This run uses the IHP SG13G2 PDK with a modified .lib file. The gates' delay, capacitance and power values were changed, so the results differ from those of the original IHP SG13G2. The other PDK files (.lef, .gds, wire RC) are unchanged.

## src/rtl/alu_ctrl_pkg.sv

```systemverilog
// Shared ALU control encoding: op codes and exec-unit FSM state encoding.
// Used by both the ALU controller and alu_exec_unit so the encodings stay in lockstep.
package alu_ctrl_pkg;

  localparam int ALU_CTRL_W = 4;

  localparam logic [ALU_CTRL_W-1:0] OP_OR  = 4'b0000;
  localparam logic [ALU_CTRL_W-1:0] OP_AND = 4'b0001;
  localparam logic [ALU_CTRL_W-1:0] OP_ADD = 4'b0010;
  localparam logic [ALU_CTRL_W-1:0] OP_MUL = 4'b0011;
  localparam logic [ALU_CTRL_W-1:0] OP_SUB = 4'b0110;
  localparam logic [ALU_CTRL_W-1:0] OP_SLT = 4'b0111;
  localparam logic [ALU_CTRL_W-1:0] OP_NON = 4'b1111;

  typedef enum logic [1:0] {
    S_IDLE     = 2'd0,
    S_MUL_BUSY = 2'd1,
    S_MUL_DONE = 2'd2
  } exec_state_t;

endpackage

```

## src/rtl/alu_shift_add_mul.sv

```systemverilog
// Iterative shift-add multiplier: one multiplier bit per cycle, DATA_W cycles per product.
// last_o flags the final iteration so the caller can advance in the same edge the product settles.
module alu_shift_add_mul #(
  parameter int DATA_W = 32
) (
  input  logic              clk_i,
  input  logic              rst_i,
  input  logic              start_i,
  input  logic [DATA_W-1:0] a_i,
  input  logic [DATA_W-1:0] b_i,
  output logic              busy_o,
  output logic              last_o,
  output logic              done_o,
  output logic [DATA_W-1:0] product_o
);

  localparam int CNT_W = (DATA_W > 1) ? $clog2(DATA_W) : 1;

  logic [DATA_W-1:0] mcand;
  logic [DATA_W-1:0] mplier;
  logic [DATA_W-1:0] acc;
  logic [CNT_W-1:0]  cnt;

  assign last_o    = busy_o && (cnt == CNT_W'(DATA_W-1));
  assign product_o = acc;

  // Load operands on start, then add the shifted multiplicand for each set multiplier bit.
  always_ff @(posedge clk_i) begin
    if (rst_i) begin
      busy_o <= 1'b0;
      done_o <= 1'b0;
      cnt    <= '0;
      acc    <= '0;
      mcand  <= '0;
      mplier <= '0;
    end else if (start_i) begin
      busy_o <= 1'b1;
      done_o <= 1'b0;
      cnt    <= '0;
      acc    <= '0;
      mcand  <= a_i;
      mplier <= b_i;
    end else if (busy_o) begin
      if (mplier[0]) acc <= acc + mcand;
      mcand  <= mcand << 1;
      mplier <= mplier >> 1;
      cnt    <= cnt + 1'b1;
      if (last_o) begin
        busy_o <= 1'b0;
        done_o <= 1'b1;
      end
    end
  end

endmodule

```

## src/rtl/alu_exec_unit.sv

```systemverilog
// ALU execution unit: consumes {ctrl, src1, src2} over valid/ready, returns a registered
// result with zero/overflow/illegal flags. Define ALU_EXEC_MUL_EN to enable the iterative
// multiply (op 0011); otherwise that code is treated as illegal.
module alu_exec_unit
  import alu_ctrl_pkg::*;
#(
  parameter int DATA_W = 32,
  parameter int CTRL_W = ALU_CTRL_W
) (
  input  logic              clk_i,
  input  logic              rst_i,
  input  logic              valid_i,
  output logic              ready_o,
  input  logic [CTRL_W-1:0] ctrl_i,
  input  logic [DATA_W-1:0] src1_i,
  input  logic [DATA_W-1:0] src2_i,
  output logic              valid_o,
  input  logic              ready_i,
  output logic [DATA_W-1:0] result_o,
  output logic              zero_o,
  output logic              overflow_o,
  output logic              illegal_o
);

  localparam int MSB = DATA_W - 1;

  logic              accept;
  logic              stall;
  logic              drain;
  logic [DATA_W-1:0] sum;
  logic [DATA_W-1:0] diff;
  logic [DATA_W-1:0] nxt_res;
  logic              nxt_ovf;
  logic              nxt_ill;
  logic              load;
  logic [DATA_W-1:0] load_res;
  logic              load_ovf;
  logic              load_ill;

  assign accept = valid_i & ready_o;
  assign stall  = valid_o & ~ready_i;
  assign drain  = valid_o & ready_i;
  assign sum    = src1_i + src2_i;
  assign diff   = src1_i - src2_i;

  // Single-cycle datapath; anything not decoded here returns 0 with illegal set.
  always_comb begin
    nxt_res = '0;
    nxt_ovf = 1'b0;
    nxt_ill = 1'b0;
    case (ctrl_i)
      OP_ADD: begin
        nxt_res = sum;
        nxt_ovf = (src1_i[MSB] == src2_i[MSB]) && (sum[MSB] != src1_i[MSB]);
      end
      OP_SUB: begin
        nxt_res = diff;
        nxt_ovf = (src1_i[MSB] != src2_i[MSB]) && (diff[MSB] != src1_i[MSB]);
      end
      OP_AND: nxt_res = src1_i & src2_i;
      OP_OR:  nxt_res = src1_i | src2_i;
      OP_SLT: nxt_res = DATA_W'($signed(src1_i) < $signed(src2_i));
`ifdef ALU_EXEC_MUL_EN
      OP_MUL: ; // handled by the multiplier path, never loaded from here
`endif
      default: nxt_ill = 1'b1;
    endcase
  end

`ifdef ALU_EXEC_MUL_EN
  exec_state_t       state;
  logic              is_mul;
  logic              mul_start;
  logic              mul_busy;
  logic              mul_last;
  logic              mul_done;
  logic [DATA_W-1:0] mul_prod;
  logic              load_mul;

  assign is_mul    = (ctrl_i == OP_MUL);
  assign mul_start = accept & is_mul;
  assign ready_o   = (state == S_IDLE) & (~valid_o | ready_i);
  assign load_mul  = (state == S_MUL_DONE) & mul_done & ~stall;
  assign load      = (accept & ~is_mul) | load_mul;
  assign load_res  = load_mul ? mul_prod : nxt_res;
  assign load_ovf  = load_mul ? 1'b0 : nxt_ovf;
  assign load_ill  = load_mul ? 1'b0 : nxt_ill;

  alu_shift_add_mul #(.DATA_W(DATA_W)) u_mul (
    .clk_i     (clk_i),
    .rst_i     (rst_i),
    .start_i   (mul_start),
    .a_i       (src1_i),
    .b_i       (src2_i),
    .busy_o    (mul_busy),
    .last_o    (mul_last),
    .done_o    (mul_done),
    .product_o (mul_prod)
  );

  // Multiply sequencing: stay busy for DATA_W iterations, then wait in DONE until the result can load.
  always_ff @(posedge clk_i) begin
    if (rst_i) begin
      state <= S_IDLE;
    end else begin
      case (state)
        S_IDLE:     if (mul_start) state <= S_MUL_BUSY;
        S_MUL_BUSY: if (mul_busy && mul_last) state <= S_MUL_DONE;
        S_MUL_DONE: if (load_mul) state <= S_IDLE;
        default:    state <= S_IDLE;
      endcase
    end
  end
`else
  assign ready_o  = ~valid_o | ready_i;
  assign load     = accept;
  assign load_res = nxt_res;
  assign load_ovf = nxt_ovf;
  assign load_ill = nxt_ill;
`endif

  // Output register: load replaces (even while draining), drain alone only drops valid.
  always_ff @(posedge clk_i) begin
    if (rst_i) begin
      valid_o    <= 1'b0;
      result_o   <= '0;
      zero_o     <= 1'b0;
      overflow_o <= 1'b0;
      illegal_o  <= 1'b0;
    end else if (load) begin
      valid_o    <= 1'b1;
      result_o   <= load_res;
      zero_o     <= (load_res == '0);
      overflow_o <= load_ovf;
      illegal_o  <= load_ill;
    end else if (drain) begin
      valid_o    <= 1'b0;
    end
  end

endmodule
```

## config.mk

```make
export PLATFORM = ihp-sg13g2
export DESIGN_NAME = alu_exec_unit
export DESIGN_NICKNAME = d
export VERILOG_FILES = /design/src/rtl/alu_ctrl_pkg.sv /design/src/rtl/alu_shift_add_mul.sv /design/src/rtl/alu_exec_unit.sv
export SDC_FILE = /design/constraint.sdc
export NUM_CORES = 1
export LEC_CHECK = 0
export BUFFER_PORTS_ARGS = -buffer_cell sg13g2_buf_4
export CELL_PAD_IN_SITES_DETAIL_PLACEMENT = 1
export CELL_PAD_IN_SITES_GLOBAL_PLACEMENT = 1
export CORE_ASPECT_RATIO = 1.25
export CORE_MARGIN = 18
export CORE_UTILIZATION = 48
export CTS_CLUSTER_SIZE = 6
export DETAILED_ROUTE_END_ITERATION = 8
export GPL_TIMING_DRIVEN = 0
export LIB_FILES = /design/modified/sg13g2_stdcell_typ_1p20V_25C.lib
export PLACE_DENSITY = 0.86
export RECOVER_POWER = 100
export SETUP_SLACK_MARGIN = 0.3
export SLEW_MARGIN = 20
export SYNTH_ARGS = -nofsm -noshare
export SYNTH_HDL_FRONTEND = slang
export SYNTH_SLANG_ARGS = --single-unit
export TNS_END_PERCENT = 30
```

## constraint.sdc

```tcl
create_clock -name clk_i -period 13.14 [get_ports clk_i]
set_clock_uncertainty 0.1 [all_clocks]
set_input_delay 2.628 -clock clk_i [delete_from_list [all_inputs] [get_ports clk_i]]
set_output_delay 2.628 -clock clk_i [all_outputs]
set_load 0.02 [all_outputs]
```

## ihp-sg13g2_excerpts/config.mk

```make
# Excerpt of ihp-sg13g2/config.mk
# The design's config.mk overrides what is set with ?=.
export DONT_USE_CELLS += \
sg13g2_lgcp_1 \
sg13g2_sighold \
sg13g2_slgcp_1 \
sg13g2_dfrbp_2
export IO_PLACER_V ?= Metal2
export IO_PLACER_H ?= Metal3
export MIN_ROUTING_LAYER    ?= Metal2
export MAX_ROUTING_LAYER    ?= Metal5
```

## ihp-sg13g2_excerpts/tech.lef

```lef
# Excerpt of ihp-sg13g2/lef/sg13g2_tech.lef
LAYER Metal1
  TYPE ROUTING ;
  DIRECTION HORIZONTAL ;
  PITCH 0.42 ;
  WIDTH 0.16 ;
END Metal1
LAYER Metal2
  TYPE ROUTING ;
  DIRECTION VERTICAL ;
  PITCH 0.48 ;
  WIDTH 0.20 ;
END Metal2
LAYER Metal3
  TYPE ROUTING ;
  DIRECTION HORIZONTAL ;
  PITCH 0.42 ;
  WIDTH 0.20 ;
END Metal3
LAYER Metal4
  TYPE ROUTING ;
  DIRECTION VERTICAL ;
  PITCH 0.48 ;
  WIDTH 0.20 ;
END Metal4
LAYER Metal5
  TYPE ROUTING ;
  DIRECTION HORIZONTAL ;
  PITCH 0.42 ;
  WIDTH 0.20 ;
END Metal5
# Excerpt of ihp-sg13g2/lef/sg13g2_stdcell.lef
SITE CoreSite
  CLASS CORE ;
  SIZE 0.48 BY 3.78 ;
END CoreSite
```

## ihp-sg13g2_excerpts/setRC.tcl

```tcl
# Excerpt of ihp-sg13g2/setRC.tcl
# Resistance in kohm and capacitance in pF, per um of wire. Final timing uses extracted values instead.
set_layer_rc -layer Metal2 -resistance 2.53519E-03 -capacitance 1.69121E-04
set_layer_rc -layer Metal3 -resistance 1.54329E-03 -capacitance 1.82832E-04
set_layer_rc -layer Metal4 -resistance 6.31424E-04 -capacitance 1.66454E-04
set_layer_rc -layer Metal5 -resistance 6.84051E-04 -capacitance 8.57431E-05
set_wire_rc -signal -resistance 2.07259E-03 -capacitance 1.73072E-04
set_wire_rc -clock -resistance 2.48603E-03 -capacitance 1.44812E-04
```

## ihp-sg13g2_excerpts/modified/cells.lib

```liberty
/* Modified .lib (not the original IHP SG13G2 values) */
/* Excerpt of the modified library that the flow read. Cells: for some kinds of gate, the type with
   the most total area after synthesis (run 1). It also covers part of the worst setup path after
   synthesis (run 1). Delay tables are given for some arcs of that path, cut to the rows and columns
   near its slews and loads. Where several tables fit an arc's edges, the slowest sets its delay;
   tables that set no delay on this path are left out. The other tables are samples, cut to their
   first index points. Other cells, attributes and tables are omitted. */
/* /design/modified/sg13g2_stdcell_typ_1p20V_25C.lib (modified) */
library (sg13g2_stdcell_typ_1p20V_25C) {
  delay_model : table_lookup;
  capacitive_load_unit (1,pf);
  leakage_power_unit : "1pW";
  time_unit : "1ns";
  voltage_unit : "1V";
  nom_voltage : 1.2;
  power_lut_template (POWER_7x7ds1) {
    variable_1 : input_transition_time;
    variable_2 : total_output_net_capacitance;
  }
  lu_table_template (TIMING_DELAY_7x7ds1) {
    variable_1 : input_net_transition;
    variable_2 : total_output_net_capacitance;
  }
  power_lut_template (passive_POWER_7x1ds1) {
    variable_1 : input_transition_time;
  }
  cell (sg13g2_a21oi_1) {
    area : 9.072;
    cell_leakage_power : 196.9;
    pin (Y) {
      direction : "output";
      function : "!((A1*A2)+B1)";
    }
    pin (A1) {
      direction : "input";
      capacitance : 0.00424963;
    }
    pin (A2) {
      direction : "input";
      capacitance : 0.00429978;
    }
    pin (B1) {
      direction : "input";
      capacitance : 0.00405839;
    }
  }
  cell (sg13g2_a221oi_1) {
    area : 14.5152;
    pin (Y) {
      direction : "output";
      function : "!((A1*A2)+(B1*B2)+C1)";
      timing () {
        related_pin : "A1";
        timing_sense : negative_unate;
        timing_type : combinational;
        when : "(A2 * B1 * !B2 * !C1)";
        cell_rise (TIMING_DELAY_7x7ds1) {
          index_1 ("0.174, 0.3294");
          index_2 ("0.001, 0.0234");
          values ( \
            "0.19661, 0.458156", \
            "0.232485, 0.510479" \
          );
        }
      }
    }
    pin (A1) {
      direction : "input";
      capacitance : 0.00418284;
    }
    pin (A2) {
      direction : "input";
      capacitance : 0.00423348;
    }
    pin (B1) {
      direction : "input";
      capacitance : 0.00412359;
    }
    pin (B2) {
      direction : "input";
      capacitance : 0.00425903;
    }
    pin (C1) {
      direction : "input";
      capacitance : 0.00402682;
    }
  }
  cell (sg13g2_and3_1) {
    area : 12.7008;
    cell_leakage_power : 228.793;
    pin (X) {
      direction : "output";
      function : "(A*B*C)";
    }
    pin (A) {
      direction : "input";
      capacitance : 0.00296679;
    }
    pin (B) {
      direction : "input";
      capacitance : 0.00294186;
    }
    pin (C) {
      direction : "input";
      capacitance : 0.0029513;
    }
  }
  cell (sg13g2_and4_2) {
    area : 16.3296;
    pin (X) {
      direction : "output";
      function : "(A*B*C*D)";
      timing () {
        related_pin : "B";
        timing_sense : positive_unate;
        timing_type : combinational;
        cell_rise (TIMING_DELAY_7x7ds1) {
          index_1 ("0.174, 0.3294");
          index_2 ("0.001, 0.0468");
          values ( \
            "0.321716, 0.473581", \
            "0.386113, 0.542686" \
          );
        }
      }
    }
    pin (A) {
      direction : "input";
      capacitance : 0.00277719;
    }
    pin (B) {
      direction : "input";
      capacitance : 0.00291632;
    }
    pin (C) {
      direction : "input";
      capacitance : 0.00291376;
    }
    pin (D) {
      direction : "input";
      capacitance : 0.00292161;
    }
  }
  cell (sg13g2_buf_1) {
    area : 7.2576;
    cell_leakage_power : 137.896;
    pin (X) {
      direction : "output";
      function : "A";
    }
    pin (A) {
      direction : "input";
      capacitance : 0.00310084;
    }
  }
  cell (sg13g2_buf_2) {
    area : 9.072;
    pin (X) {
      direction : "output";
      function : "A";
      timing () {
        related_pin : "A";
        timing_sense : positive_unate;
        timing_type : combinational;
        cell_fall (TIMING_DELAY_7x7ds1) {
          index_1 ("0.0186, 0.0966, 0.174");
          index_2 ("0.001, 0.0468");
          values ( \
            "0.079362, 0.159338", \
            "0.126527, 0.208194", \
            "0.157537, 0.241679" \
          );
        }
      }
    }
    pin (A) {
      direction : "input";
      capacitance : 0.00358839;
    }
  }
  cell (sg13g2_dfrbpq_1) {
    area : 48.9888;
    cell_leakage_power : 755.564;
    pin (Q) {
      direction : "output";
      function : "IQ";
      timing () {
        related_pin : "CLK";
        timing_sense : non_unate;
        timing_type : rising_edge;
        cell_rise (TIMING_DELAY_7x7ds1) {
          index_1 ("0.0186, 0.0966");
          index_2 ("0.001, 0.0234");
          values ( \
            "0.179759, 0.254789", \
            "0.222965, 0.298657" \
          );
        }
      }
    }
    pin (CLK) {
      direction : "input";
      capacitance : 0.00324053;
      internal_power () {
        rise_power (passive_POWER_7x1ds1) {
          index_1 ("0.0186, 0.0966");
          values ( \
            "0.00872697, 0.0084218" \
          );
        }
      }
    }
    pin (D) {
      direction : "input";
      capacitance : 0.00166096;
    }
    pin (RESET_B) {
      direction : "input";
      capacitance : 0.00595139;
    }
    ff (IQ,IQN) {
      clear : "RESET_B'";
      clocked_on : "CLK";
      next_state : "D";
    }
  }
  cell (sg13g2_inv_1) {
    area : 5.4432;
    cell_leakage_power : 124.746;
    pin (Y) {
      direction : "output";
      function : "!(A)";
      timing () {
        related_pin : "A";
        timing_sense : negative_unate;
        timing_type : combinational;
        cell_rise (TIMING_DELAY_7x7ds1) {
          index_1 ("0.0186, 0.0966");
          index_2 ("0.001, 0.0234, 0.039");
          values ( \
            "0.0178913, 0.0738603, 0.111479", \
            "0.0346551, 0.11082, 0.149938" \
          );
        }
      }
    }
    pin (A) {
      direction : "input";
      capacitance : 0.00355564;
    }
  }
  cell (sg13g2_mux2_1) {
    area : 18.144;
    cell_leakage_power : 256.193;
    pin (X) {
      direction : "output";
      function : "(!S*A0)+(S*A1)";
      timing () {
        related_pin : "A0";
        timing_sense : positive_unate;
        timing_type : combinational;
        cell_rise (TIMING_DELAY_7x7ds1) {
          index_1 ("0.0186, 0.0966");
          index_2 ("0.001, 0.0234, 0.039");
          values ( \
            "0.104979, 0.198819, 0.257803", \
            "0.152169, 0.246451, 0.305563" \
          );
        }
      }
    }
    pin (A0) {
      direction : "input";
      capacitance : 0.00375374;
    }
    pin (A1) {
      direction : "input";
      capacitance : 0.00389422;
    }
    pin (S) {
      direction : "input";
      capacitance : 0.00681792;
    }
  }
  cell (sg13g2_nand2_1) {
    area : 7.2576;
    cell_leakage_power : 123.493;
    pin (Y) {
      direction : "output";
      function : "!(A*B)";
    }
    pin (A) {
      direction : "input";
      capacitance : 0.00366513;
    }
    pin (B) {
      direction : "input";
      capacitance : 0.00378221;
    }
  }
  cell (sg13g2_nand4_1) {
    area : 10.8864;
    pin (Y) {
      direction : "output";
      function : "!(A*B*C*D)";
      timing () {
        related_pin : "B";
        timing_sense : negative_unate;
        timing_type : combinational;
        cell_rise (TIMING_DELAY_7x7ds1) {
          index_1 ("0.0966, 0.174");
          index_2 ("0.001, 0.0234");
          values ( \
            "0.092226, 0.212785", \
            "0.116768, 0.267153" \
          );
        }
      }
    }
    pin (A) {
      direction : "input";
      capacitance : 0.00364621;
    }
    pin (B) {
      direction : "input";
      capacitance : 0.00382313;
    }
    pin (C) {
      direction : "input";
      capacitance : 0.00384692;
    }
    pin (D) {
      direction : "input";
      capacitance : 0.00380916;
    }
  }
  cell (sg13g2_nor2_1) {
    area : 7.2576;
    cell_leakage_power : 117.751;
    pin (Y) {
      direction : "output";
      function : "!(A+B)";
      internal_power () {
        related_pin : "B";
        rise_power (POWER_7x7ds1) {
          index_1 ("0.0186, 0.0966");
          index_2 ("0.001, 0.0234");
          values ( \
            "0.00180351, 0.00214083", \
            "0.00173615, 0.00193633" \
          );
        }
      }
    }
    pin (A) {
      direction : "input";
      capacitance : 0.003588;
    }
    pin (B) {
      direction : "input";
      capacitance : 0.00344449;
    }
  }
  cell (sg13g2_nor4_1) {
    area : 10.8864;
    pin (Y) {
      direction : "output";
      function : "!(A+B+C+D)";
      timing () {
        related_pin : "A";
        timing_sense : negative_unate;
        timing_type : combinational;
        cell_rise (TIMING_DELAY_7x7ds1) {
          index_1 ("0.0966, 0.174, 0.3294");
          index_2 ("0.001, 0.0234");
          values ( \
            "0.220211, 0.63753", \
            "0.246499, 0.667652", \
            "0.282391, 0.720966" \
          );
        }
      }
    }
    pin (A) {
      direction : "input";
      capacitance : 0.00352436;
    }
    pin (B) {
      direction : "input";
      capacitance : 0.00354354;
    }
    pin (C) {
      direction : "input";
      capacitance : 0.00350735;
    }
    pin (D) {
      direction : "input";
      capacitance : 0.00334246;
    }
  }
  cell (sg13g2_o21ai_1) {
    area : 9.072;
    cell_leakage_power : 216.554;
    pin (Y) {
      direction : "output";
      function : "!((A1+A2)*B1)";
      timing () {
        related_pin : "B1";
        timing_sense : negative_unate;
        timing_type : combinational;
        when : "(!A1 * A2)";
        cell_rise (TIMING_DELAY_7x7ds1) {
          index_1 ("0.0966, 0.174");
          index_2 ("0.001, 0.0234");
          values ( \
            "0.0839866, 0.24739", \
            "0.105021, 0.308196" \
          );
        }
      }
      internal_power () {
        related_pin : "B1";
        rise_power (POWER_7x7ds1) {
          index_1 ("0.0186, 0.0966");
          index_2 ("0.001, 0.0234, 0.039");
          values ( \
            "0.00165709, 0.00215961, 0.00215215", \
            "0.00150703, 0.00192866, 0.00196679" \
          );
        }
      }
    }
    pin (A1) {
      direction : "input";
      capacitance : 0.00337155;
    }
    pin (A2) {
      direction : "input";
      capacitance : 0.0033406;
    }
    pin (B1) {
      direction : "input";
      capacitance : 0.00320963;
    }
  }
  cell (sg13g2_or2_1) {
    area : 9.072;
    cell_leakage_power : 204.513;
    pin (X) {
      direction : "output";
      function : "(A+B)";
    }
    pin (A) {
      direction : "input";
      capacitance : 0.00340687;
    }
    pin (B) {
      direction : "input";
      capacitance : 0.00317003;
    }
  }
  cell (sg13g2_or4_1) {
    area : 14.5152;
    pin (X) {
      direction : "output";
      function : "(A+B+C+D)";
      timing () {
        related_pin : "A";
        timing_sense : positive_unate;
        timing_type : combinational;
        cell_fall (TIMING_DELAY_7x7ds1) {
          index_1 ("0.0186, 0.0966, 0.174, 0.3294");
          index_2 ("0.001, 0.0234");
          values ( \
            "0.175145, 0.256894", \
            "0.199759, 0.281489", \
            "0.217515, 0.299833", \
            "0.244001, 0.328343" \
          );
        }
      }
    }
    pin (A) {
      direction : "input";
      capacitance : 0.00357123;
    }
    pin (B) {
      direction : "input";
      capacitance : 0.00344607;
    }
    pin (C) {
      direction : "input";
      capacitance : 0.00340086;
    }
    pin (D) {
      direction : "input";
      capacitance : 0.00328756;
    }
  }
  cell (sg13g2_tiehi) {
    area : 7.2576;
    cell_leakage_power : 103.358;
    pin (L_HI) {
      direction : "output";
      function : "1";
    }
  }
  cell (sg13g2_xnor2_1) {
    area : 14.5152;
    cell_leakage_power : 401.22;
    pin (Y) {
      direction : "output";
      function : "!(A^B)";
      timing () {
        related_pin : "A";
        timing_sense : non_unate;
        timing_type : combinational;
        cell_rise (TIMING_DELAY_7x7ds1) {
          index_1 ("0.0186, 0.0966, 0.174");
          index_2 ("0.001, 0.0234");
          values ( \
            "0.0527642, 0.180823", \
            "0.0794797, 0.212026", \
            "0.0960758, 0.238976" \
          );
        }
      }
    }
    pin (A) {
      direction : "input";
      capacitance : 0.00702724;
    }
    pin (B) {
      direction : "input";
      capacitance : 0.00636039;
    }
  }
}
```

Results with the modified .lib:
Cells and area after synthesis (run 1), for the excerpt's cell types
- cells by type (cell type ; count ; area (um2)):
    dfrbpq_1 ; 36 ; 1763.6
    o21ai_1 ; 147 ; 1333.6
    nor2_1 ; 108 ; 783.8
    a21oi_1 ; 73 ; 662.3
    xnor2_1 ; 38 ; 551.6
    nand2_1 ; 73 ; 529.8
    a221oi_1 ; 36 ; 522.5
    buf_1 ; 41 ; 297.6
    inv_1 ; 51 ; 277.6
    nor4_1 ; 17 ; 185.1
    and3_1 ; 10 ; 127.0
    buf_2 ; 13 ; 117.9
    or2_1 ; 13 ; 117.9
    nand4_1 ; 8 ; 87.1
    mux2_1 ; 4 ; 72.6
    or4_1 ; 4 ; 58.1
    and4_2 ; 1 ; 16.3
    tiehi ; 1 ; 7.3
    types not in the excerpt (24) ; 269 ; 3201.1
    total ; 943 ; 10712.7

Worst setup path after synthesis (run 1), arc by arc
No wires, ideal clock.
- path type: input -> register
- arrival at the input port: 2.6280 ns
- arcs (cell type ; pins ; transitions ; input slew (ns) ; fanout ; load (pF) ; arc delay (ns)):
    buf_2 ; A->X ; fall->fall ; 0.0000 ; 8 ; 0.0296 ; 0.1177
    nand2b_1 ; A_N->Y ; fall->fall ; 0.0737 ; 3 ; 0.0100 ; 0.1909
    o21ai_1 ; B1->Y ; fall->rise ; 0.1177 ; 1 ; 0.0042 ; 0.1143
    a21oi_1 ; B1->Y ; rise->fall ; 0.1394 ; 1 ; 0.0033 ; 0.0756
    o21ai_1 ; A1->Y ; fall->rise ; 0.0884 ; 3 ; 0.0114 ; 0.2804
    and4_2 ; B->X ; rise->rise ; 0.2526 ; 2 ; 0.0084 ; 0.3791
    a22oi_1 ; A2->Y ; rise->fall ; 0.0854 ; 4 ; 0.0183 ; 0.1934
    a221oi_1 ; A1->Y ; fall->rise ; 0.2124 ; 3 ; 0.0120 ; 0.3363
    a221oi_1 ; C1->Y ; rise->fall ; 0.2775 ; 2 ; 0.0069 ; 0.1352
    o21ai_1 ; A1->Y ; fall->rise ; 0.1169 ; 3 ; 0.0126 ; 0.3108
    a221oi_1 ; B2->Y ; rise->fall ; 0.2786 ; 5 ; 0.0179 ; 0.2777
    nor4_1 ; A->Y ; fall->rise ; 0.2114 ; 1 ; 0.0067 ; 0.3637
    nor4_2 ; A->Y ; rise->fall ; 0.2822 ; 6 ; 0.0214 ; 0.2344
    nand4_1 ; B->Y ; fall->rise ; 0.1612 ; 1 ; 0.0040 ; 0.1318
    nand3b_1 ; C->Y ; rise->fall ; 0.0967 ; 3 ; 0.0102 ; 0.2209
    o21ai_1 ; A1->Y ; fall->rise ; 0.1774 ; 4 ; 0.0174 ; 0.4014
    a221oi_1 ; A2->Y ; rise->fall ; 0.3565 ; 1 ; 0.0036 ; 0.2132
    or4_1 ; A->X ; fall->fall ; 0.1431 ; 2 ; 0.0069 ; 0.2321
    or4_1 ; A->X ; fall->fall ; 0.0516 ; 1 ; 0.0032 ; 0.1934
    o21ai_1 ; A2->Y ; fall->rise ; 0.0404 ; 1 ; 0.0016 ; 0.1199
- arrival: 7.1501 ns
- required time: 12.8751 ns
- slack: 5.7250 ns

Results with the modified .lib:
==> metrics.txt, run 1 <==
Tap Cells 0; commonest cells after routing, fill and taps aside o21ai_1 (147), buf_1 (139), nor2_1 (108), nand2_1 (73), a21oi_1 (73); Antenna Violating Nets Remaining 0; VDD IR max 0.769 mV; WL Metal4 1380 um; detailed placement HPWL 26200 um; clock latency on the worst-skew pair 260 ps; Distinct cells, synth 42; H-tree Lvls 3; Vias between 7000 and 8000; endpoints failing hold 0; core area 21600 um2; DIE WIDTH 170 um; WHS Path Cells 2; Reg2Reg Depth 14; CTS Hold Bufs 0; WHS Endpoint overflow_o$_SDFFE_PP0P_; MaxCap Viol Count 0; Layout area overhead 14.9%; CTS tree built; DIE AREA 34400 um2; Metal3 wire length ~13000 um; Gate Count Post-Synth 943; initial antenna violation count 0; Final Net Count about 1200; Worst-path clk slew 40 ps; Clock Path Buffers 2; Data required, critical path 13140 ps; Final Critical Period ~9300 ps; clock sink count 36; routed length per instance 28.0 um; PwrDens 29.5 nW/um2; HP Class reg2reg; post-route setup TNS 0 ps; total grt overflow 0; Worst-Margin Slew approximately 1100 ps; relative slew slack between 50% and 60%; Reg2Reg Setup Slack just over 9000 ps; max-slew violations 0; # port buffers 67; largest net degree at the start of global routing 9; Placer Congestion between 0.5 and 0.6; vias in the first global route ~7200; commonest non-fill, non-tap cell in the layout o21ai_1; Syn. warnings 1; io pins 109; Diodes inserted 0; RSZ-0062 raised after global routing false; fmax 108 MHz; Top FF cell, synth dfrbpq_1; # DRC 0; final period utilization ~71%; Yosys reg bits 36; Worst Hold Launch overflow_o$_SDFFE_PP0P_; Inserted Clock Buffers 9; P_leak 873 nW; GRT Total Usage 12.1%; max-fanout violation count 0; Initial Utilization roughly half; via-per-instance ratio 6.49; overall power ~0.36 mW; row cnt 43; post-CTS setup buffer count 0; post-CTS sizing 0; CP endpoint kind flop; share of layout cells above drive strength 1 8.59%; Syn Area/Cell ~11 um2; DR pass1 iterations 5; sequential fraction of the synthesis area approximately 16%; worst r2r src valid_o$_SDFFE_PP0P_; Worst Path Class, Setup in2reg; Final setup violation count 0; CP startpoint kind input pin; WL Metal2 about 17000 um; DRT iter0 DRCs 488; mapped cell area 10700 um2; RR Endpoint zero_o$_SDFFE_PP0P_; first-pass GRT wire length 48900 um; status finished, final reports clean; critical path arrival 9300 ps; Root Buffer buf_8; Total Wirelength about 31000 um; die height 203 um; worst-path fanout max 8
-- metal layers --
layer   GRT usage, %  share of wire (%)
Metal5             0                  0
Metal4         0.363                4.4
Metal3          17.8                 42
Metal2          31.8                 54
-- worst max-delay path: stages --
cell	delay, ps
dlygate4sd2_1	260
buf_1	270
xnor2_1	250
nand3b_1	300
nand2_1	140
o21ai_1	190
a21o_1	300
a22oi_1	330
a221oi_1	320
a221oi_1	250
o21ai_1	320
a221oi_1	520
nor4_1	250
nor4_1	980
nand4_1	460
nand3b_1	300
o21ai_1	370
a221oi_1	300
a21oi_1	190
nor3_1	250
nor3_1	130
-- per-stage QoR --
stage / instances / worst slack, ps / hold WS [ps] / utilization, % / cell area (um2)
final: 1118 / 3840 / 312 / 56.9 / 12300
after global routing: 1118 / 3060 / 368 / 56.9 / 12300
after CTS: 1118 / 4560 / 317 / 58.3 / 12600
after detailed placement: 1105 / 4300 / 303 / 57.3 / 12400
after global placement: 1045 / 4550 / 282 / 55.3 / 11900
after floorplan: 978 / 5720 / 299 / - / 11000
-- state kept, by name, indices dropped and copies added, names as in the netlist --
name,flops
result_o,32
illegal_o,1
overflow_o,1
valid_o,1
zero_o,1
-- how the worst max path moves through the flow --
stage          slack (ps)                  endpoint  cells past startpoint        from
3_5_place_dp         4300   overflow_o$_SDFFE_PP0P_                     21   src2_i[6]
4_1_cts              4560   overflow_o$_SDFFE_PP0P_                     21   src2_i[6]
6_report             3840  result_o[0]$_SDFFE_PP0P_                     21   src2_i[6]
3_3_place_gp         4550   overflow_o$_SDFFE_PP0P_                     21   src1_i[4]
5_1_grt              3060  result_o[0]$_SDFFE_PP0P_                     21   src2_i[6]
2_1_floorplan        5720       zero_o$_SDFFE_PP0P_                     20  src1_i[14]
-- cell usage after synthesis, types with 4 or more instances --
library cell,number,area share (%)
nand2_1,73,4.9
a21o_1,19,2.3
nor2_1,108,7.3
nand2b_1,23,1.9
o21ai_1,147,12
or4_1,4,0.54
or2_1,13,1.1
nor2b_1,26,2.2
dfrbpq_1,36,16
buf_8,10,2.2
buf_4,16,2.2
mux2_1,4,0.68
nand3b_1,4,0.47
nand4_1,8,0.81
a21oi_1,73,6.2
and3_1,10,1.2
a221oi_1,36,4.9
or3_1,9,1.1
xor2_1,27,3.7
inv_1,51,2.6
a22oi_1,36,3.6
inv_2,5,0.34
buf_1,41,2.8
buf_2,13,1.1
nor4_1,17,1.7
nand3_1,19,1.6
xnor2_1,38,5.1
and2_1,6,0.51
nor3_1,46,3.9
-- where the power goes --
| part | total [mW] | switching, mW | internal (mW) |
|---|---|---|---|
| combinational | 0.156 | 0.104 | 0.0517 |
| clock | 0.0826 | 0.0369 | 0.0451 |
| sequential | 0.125 | 0.00252 | 0.122 |
-- area by class of cell --
cell class | instances | area (um2)
clock inverter | 4 | 21.8
buffer | 83 | 1010
inverter | 56 | 314
fill | 1746 | 9310
sequential | 36 | 1760
multi-input combinational | 767 | 7580
clock buffer | 9 | 212
tie | 36 | 261
timing repair buffer | 127 | 1140
-- logic make-up after synthesis --
logic type,share of synthesized area [%]
buffers and inverters,12.4
AOI/OAI and AO/OA,29.8
muxes,0.864
DFF,16.5
xor gates and xnor gates,8.81
and+or+nand+nor,31.5
other,0.0677
No activity file was read; power rests on OpenSTA's default activity.
==> inputs of run 2 (changes only) <==
Settings changed: CORE_UTILIZATION 48 to 45, PLACE_DENSITY 0.86 to 0.81.
Clock period 13.14 ns to 9 ns, I/O delays scaled along.
Results with the modified .lib:
==> run 2 against run 1 <==
Core utilization down 4.4 points. Combinational power up 46%. Non-clock buffer count unchanged. Register-to-register slack worse by 4300 ps. Sequential power up 46%. Global-route usage down 0.54 points. Clock-buffer cell count unchanged. First-iteration DRC count down 5.1%. Total power up 46%. Critical endpoint is now zero_o$_SDFFE_PP0P_. Largest power group unchanged.
==> metrics.txt, run 2 (same netlist as run 1, synthesis figures left out) <==
io pins 109 (unchanged); fmax 122 MHz; post-route setup TNS 0 ps (unchanged); Metal4 Use GR 0.294% (-0.068 points); detailed placement HPWL 26500 um (+1.1%); Reg2Reg Setup Slack 4830 ps (-4330 ps); Antenna Violating Nets Remaining 0 (unchanged); Final Critical Period 8220 ps; core area 23400 um2 (+8.4%); Metal3 GRT Util 16.4% (-1.4 points); commonest non-fill, non-tap cell in the layout o21ai_1; Data required, critical path 8970 ps (-4170 ps); max-fanout violation count 0 (unchanged); GRT Total Usage 11.6% (-0.54 points); post-CTS setup buffer count 0 (unchanged); final period utilization 91.3%; total grt overflow 0 (unchanged); first-pass GRT wire length 48500 um (-0.96%); DR pass1 iterations 4 (-1); routed length per instance 28.2 um (+0.53%); post-CTS sizing 0 (unchanged); H-tree Lvls 3 (unchanged); CP endpoint kind flop; status finished, final reports clean; Placer Congestion 0.522 (-2.3%); routing usage on Metal2 31.8% (about the same); Layout area overhead 15.0% (about the same); CP startpoint kind input pin; share of layout cells above drive strength 1 8.77% (+0.18 points); Worst-Margin Slew 617 ps (-490 ps); DIE WIDTH 174 um (+2.6%); P_leak 1070 nW (+23%); row cnt 45 (+4.7%); die height 209 um (+2.7%); DIE AREA 36300 um2 (+5.4%); clock latency on the worst-skew pair 260 ps (about the same); WHS Endpoint overflow_o$_SDFFE_PP0P_; vias in the first global route 7150 (-0.82%); Top reg by flops result_o; # DRC 0 (unchanged); endpoints failing hold 0 (unchanged); HP Class reg2reg; DRT iter0 DRCs 463 (-5.1%); Final setup violation count 0 (unchanged); CTS tree built; Inserted Clock Buffers 9 (unchanged); critical path arrival 8190 ps (-1110 ps); worst r2r src valid_o$_SDFFE_PP0P_; max-slew violations 0 (unchanged); Vias 7178 (-1.1%); Total Wirelength 31500 um (+0.53%); VDD IR max 0.748 mV (-2.7%); RR Endpoint zero_o$_SDFFE_PP0P_; # port buffers 67 (unchanged); busiest layer in global routing Metal2; largest net degree at the start of global routing 9 (unchanged); Root Buffer buf_8; Clock Path Buffers 2 (unchanged); Reg2Reg Depth 14 (unchanged); Worst Path Class, Setup in2reg; Initial Utilization 45.7% (-3.9 points); CTS Hold Bufs 0 (unchanged); MaxCap Viol Count 0 (unchanged); hold_ws 293 ps (-18.9 ps); commonest cells after routing, fill and taps aside o21ai_1 (147), buf_1 (139), nor2_1 (108), nand2_1 (73), a21oi_1 (73); initial antenna violation count 0 (unchanged); Final Net Count 1188 (unchanged); max reg flops 32 (unchanged); Worst Hold Launch overflow_o$_SDFFE_PP0P_; overall power 0.531 mW (+46%); post-route insts no fill 1118 (unchanged); relative slew slack 75.4% (+20 points); via-per-instance ratio 6.42 (-1.1%); Worst-path clk slew 40 ps (about the same); WHS Path Cells 2 (unchanged); Tap Cells 0 (unchanged); RSZ-0062 raised after global routing false; worst-path fanout max 8 (unchanged); Diodes inserted 0 (unchanged); Placed Cells 1105 (unchanged); PwrDens 43.1 nW/um2 (+46%); clock sink count 36 (unchanged)
==> run 2: layout make-up <==
cell class                      count  area [um2]
Multi-Input combinational cell    767        7590
Buffer                             83        1010
Fill cell                        1902       11100
Tie cell                           36         261
Timing Repair Buffer              127        1140
Clock buffer                        9         212
Sequential cell                    36        1760
Clock inverter                      4        21.8
Inverter                           56         314
==> run 2: how the worst max path moves through the flow <==
stage	start	endpoint	slack, ps
after floorplan	src1_i[14]	zero_o$_SDFFE_PP0P_	2410
after global placement	src1_i[4]	overflow_o$_SDFFE_PP0P_	1240
after detailed placement	src1_i[4]	overflow_o$_SDFFE_PP0P_	940
after CTS	src1_i[4]	overflow_o$_SDFFE_PP0P_	1200
after global routing	src1_i[1]	overflow_o$_SDFFE_PP0P_	370
final	src2_i[6]	zero_o$_SDFFE_PP0P_	780
==> run 2: worst max-delay path: stages <==
cell      delay, ps
buf_4            90
buf_1           230
nand2_1         280
a221oi_1        430
a22oi_1         280
a221oi_1        310
o21ai_1         250
and3_1          270
nor3_1          490
o21ai_1         500
a22oi_1         490
nor4_1          230
nor4_1          580
a21o_1          350
a21oi_1         170
o21ai_1         380
nand2_1         240
and3_1          200
or4_1           220
or4_1           210
o21ai_1         190
==> run 2: per-layer routing <==
metal   up-vias  wire length (um)
Metal3      148             13100
Metal2     3392             17400
Metal4        0              1030
Metal1     3638                 -
Metal5        -                 0
==> run 2: stage by stage <==
step | area [um2] | utilization, % | setup WS (ps)
finish | 12300 | 52.6 | 782
global placement | 11900 | 51.0 | 1240
CTS | 12600 | 53.8 | 1200
global route | 12300 | 52.6 | 374
floorplan | 11000 | - | 2410
detailed placement | 12400 | 52.8 | 940
==> run 2: power by group <==
part / switching, mW / internal, mW
registers: 0.00387 / 0.179
logic: 0.151 / 0.0756
clock network: 0.0545 / 0.0658
total: 0.210 / 0.320
==> inputs of run 3 (changes only) <==
Settings changed: CORE_MARGIN 18 to unset, PLACE_DENSITY 0.81 to 0.95.
Results with the modified .lib:
==> run 3 against run 2 <==
Final area about the same. Clock-buffer cell count did not move. Register-to-register slack gained 170 ps. Critical path type unchanged. Combinational power about the same. Hold slack gained 40 ps. Cell count is the same. Highest routed layer is now Metal5. Wire length grew 3.6%. Via count up 5.3%.
==> metrics.txt, run 3 (same netlist as run 1, synthesis figures left out) <==
status finished, final reports clean; Layout area overhead 14.9% (about the same); sequential share of power 34.0% (-0.4 points); clock latency on the worst-skew pair 260 ps (about the same); # DRC 0 (unchanged); Reg2Reg Setup Slack 5000 ps (+170 ps); post-route insts no fill 1118 (unchanged); DIE WIDTH 173 um (-0.57%); post-CTS setup buffer count 0 (unchanged); post-route setup TNS 0 ps (unchanged); row cnt 45 (unchanged); CP max-delay cell nor4_1; routing usage on Metal2 33.6% (+1.8 points); CP top delay family simple AND/OR/NAND/NOR gates; core area 23400 um2 (-0.35%); post-CTS sizing 0 (unchanged); Worst-Margin Slew 615 ps (-1.73 ps); P_leak 1040 nW (-3.0%); total grt overflow 0 (unchanged); Reg2Reg Depth 14 (unchanged); max-fanout violation count 0 (unchanged); switching share of power 40.2% (+0.72 points); io pins 109 (unchanged); VDD IR max 2.46 mV (+230%); overall power 0.537 mW (+1.2%); CTS tree built; hold_ws 333 ps (+40.5 ps); # port buffers 67 (unchanged); Worst Hold Launch overflow_o$_SDFFE_PP0P_; WHS Endpoint overflow_o$_SDFFE_PP0P_; routed length per instance 29.2 um (+3.6%); CP startpoint kind input pin; DR pass1 iterations 5 (+1); final period utilization 91.7% (+0.39 points); Comb pwr share 42.8% (about the same); Buf/Inv on CP 2 (unchanged); RR Endpoint zero_o$_SDFFE_PP0P_; Vias 7557 (+5.3%); PwrDens 43.7 nW/um2 (+1.3%); CTS Hold Bufs 0 (unchanged); Placed Cells 1105 (unchanged); busiest layer in global routing Metal2; Tap Cells 0 (unchanged); Inserted Clock Buffers 9 (unchanged); max-slew violations 0 (unchanged); Final setup violation count 0 (unchanged); Placer Congestion 0.516 (-1.2%); share of layout cells above drive strength 1 8.86% (+0.089 points); Total Wirelength 32600 um (+3.6%); Initial Utilization 45.9% (+0.16 points); detailed placement HPWL 26900 um (+1.3%); Diodes inserted 0 (unchanged); vias in the first global route 7309 (+2.2%); commonest non-fill, non-tap cell in the layout o21ai_1; GRT Total Usage 12.0% (+0.38 points); largest net degree at the start of global routing 9 (unchanged); Root Buffer buf_8; final instance area 12300 um2 (about the same); Power Internal 0.320 mW (about the same); Final Net Count 1188 (unchanged); RSZ-0062 raised after global routing false; Setup WS post-layout 747 ps (-34.9 ps); Worst Path Class, Setup in2reg; initial antenna violation count 0 (unchanged); worst r2r src valid_o$_SDFFE_PP0P_; Top reg by flops result_o; clock sink count 36 (unchanged); DIE AREA 35900 um2 (-1.1%); max reg flops 32 (unchanged); Worst-path clk slew 40 ps (about the same); Final Critical Period 8250 ps (+34.9 ps); first-pass GRT wire length 50000 um (+3.2%); Clock power frac 23.2% (+0.4 points); fmax 121 MHz (-0.42%); WHS Path Cells 2 (unchanged); H-tree Lvls 3 (unchanged); via-per-instance ratio 6.76 (+5.3%); Data required, critical path 9000 ps (+30 ps); Switching Power 0.216 mW (+3.1%); HP Class reg2reg; Fill cells 1901 (-0.053%); relative slew slack 75.5% (about the same); critical path arrival 8250 ps (+60 ps); slowest stage delay, CP 610 ps (+30 ps); Metal4 Use GR 0.838% (+0.54 points); worst-path fanout max 8 (unchanged); DRT iter0 DRCs 673 (+45%); Antenna Violating Nets Remaining 0 (unchanged); commonest cells after routing, fill and taps aside o21ai_1 (147), buf_1 (140), nor2_1 (108), nand2_1 (73), a21oi_1 (73); Metal3 GRT Util 15.9% (-0.49 points); cell chain of the critical path dlygate4sd2_1 > buf_1 > and3_1 > a221oi_1 > nor2_1 > a221oi_1 > nand2b_1 > and3_1 > nor3_1 > o21ai_1 > a22oi_1 > nor4_1 > nor4_1 > a21o_2 > a21oi_1 > o21ai_1 > nand2_1 > and3_1 > or4_1 > or4_1 > o21ai_1; Final Core Density 52.7% (+0.16 points); Placed Area 12400 um2 (unchanged); die height 208 um (-0.48%); MaxCap Viol Count 0 (unchanged); pre-CTS setup slack 975 ps (+34.4 ps); CP endpoint kind flop; endpoints failing hold 0 (unchanged); Clock Path Buffers 2 (unchanged)
run 3: worst min-delay path: cells and delay by family, from the launching register on:
| family | cells | cell delay [ps] |
|---|---|---|
| buf+inv | 1 | 50 |
| compound gates | 1 | 100 |
| flops | 1 | 230 |
run 3: how the worst max path moves through the flow:
stage	start	end	slack (ps)	cells after the start
floorplan	src1_i[14]	zero_o$_SDFFE_PP0P_	2410	20
global placement	src1_i[4]	overflow_o$_SDFFE_PP0P_	1400	21
detailed placement	src1_i[4]	zero_o$_SDFFE_PP0P_	970	22
CTS	src1_i[4]	zero_o$_SDFFE_PP0P_	1190	22
global route	src1_i[1]	zero_o$_SDFFE_PP0P_	340	21
finish	src1_i[1]	zero_o$_SDFFE_PP0P_	750	21
run 3: power groups by stage:
stage | clock (mW) | combinational [mW] | sequential (mW)
after floorplan | 0 | 0.157 | 0.188
final | 0.125 | 0.230 | 0.183
after CTS | 0.124 | 0.232 | 0.183
after detailed placement | 0 | 0.230 | 0.185
after global routing | 0.130 | 0.251 | 0.183
after global placement | 0 | 0.215 | 0.185
run 3: layout make-up:
type / instances / area (um2) / share of cell area [%]
Buffer: 83 / 1010 / 8.17
Inverter: 56 / 314 / 2.55
Timing Repair Buffer: 127 / 1140 / 9.26
Tie cell: 36 / 261 / 2.12
Clock buffer: 9 / 212 / 1.72
Multi-Input combinational cell: 767 / 7590 / 61.7
Clock inverter: 4 / 21.8 / 0.177
Sequential cell: 36 / 1760 / 14.3
run 3: metal layers:
layer	wire, um	part of all wire [%]
Metal2	17700	54
Metal3	12800	39
Metal4	2090	6.4
Metal5	32	0.098
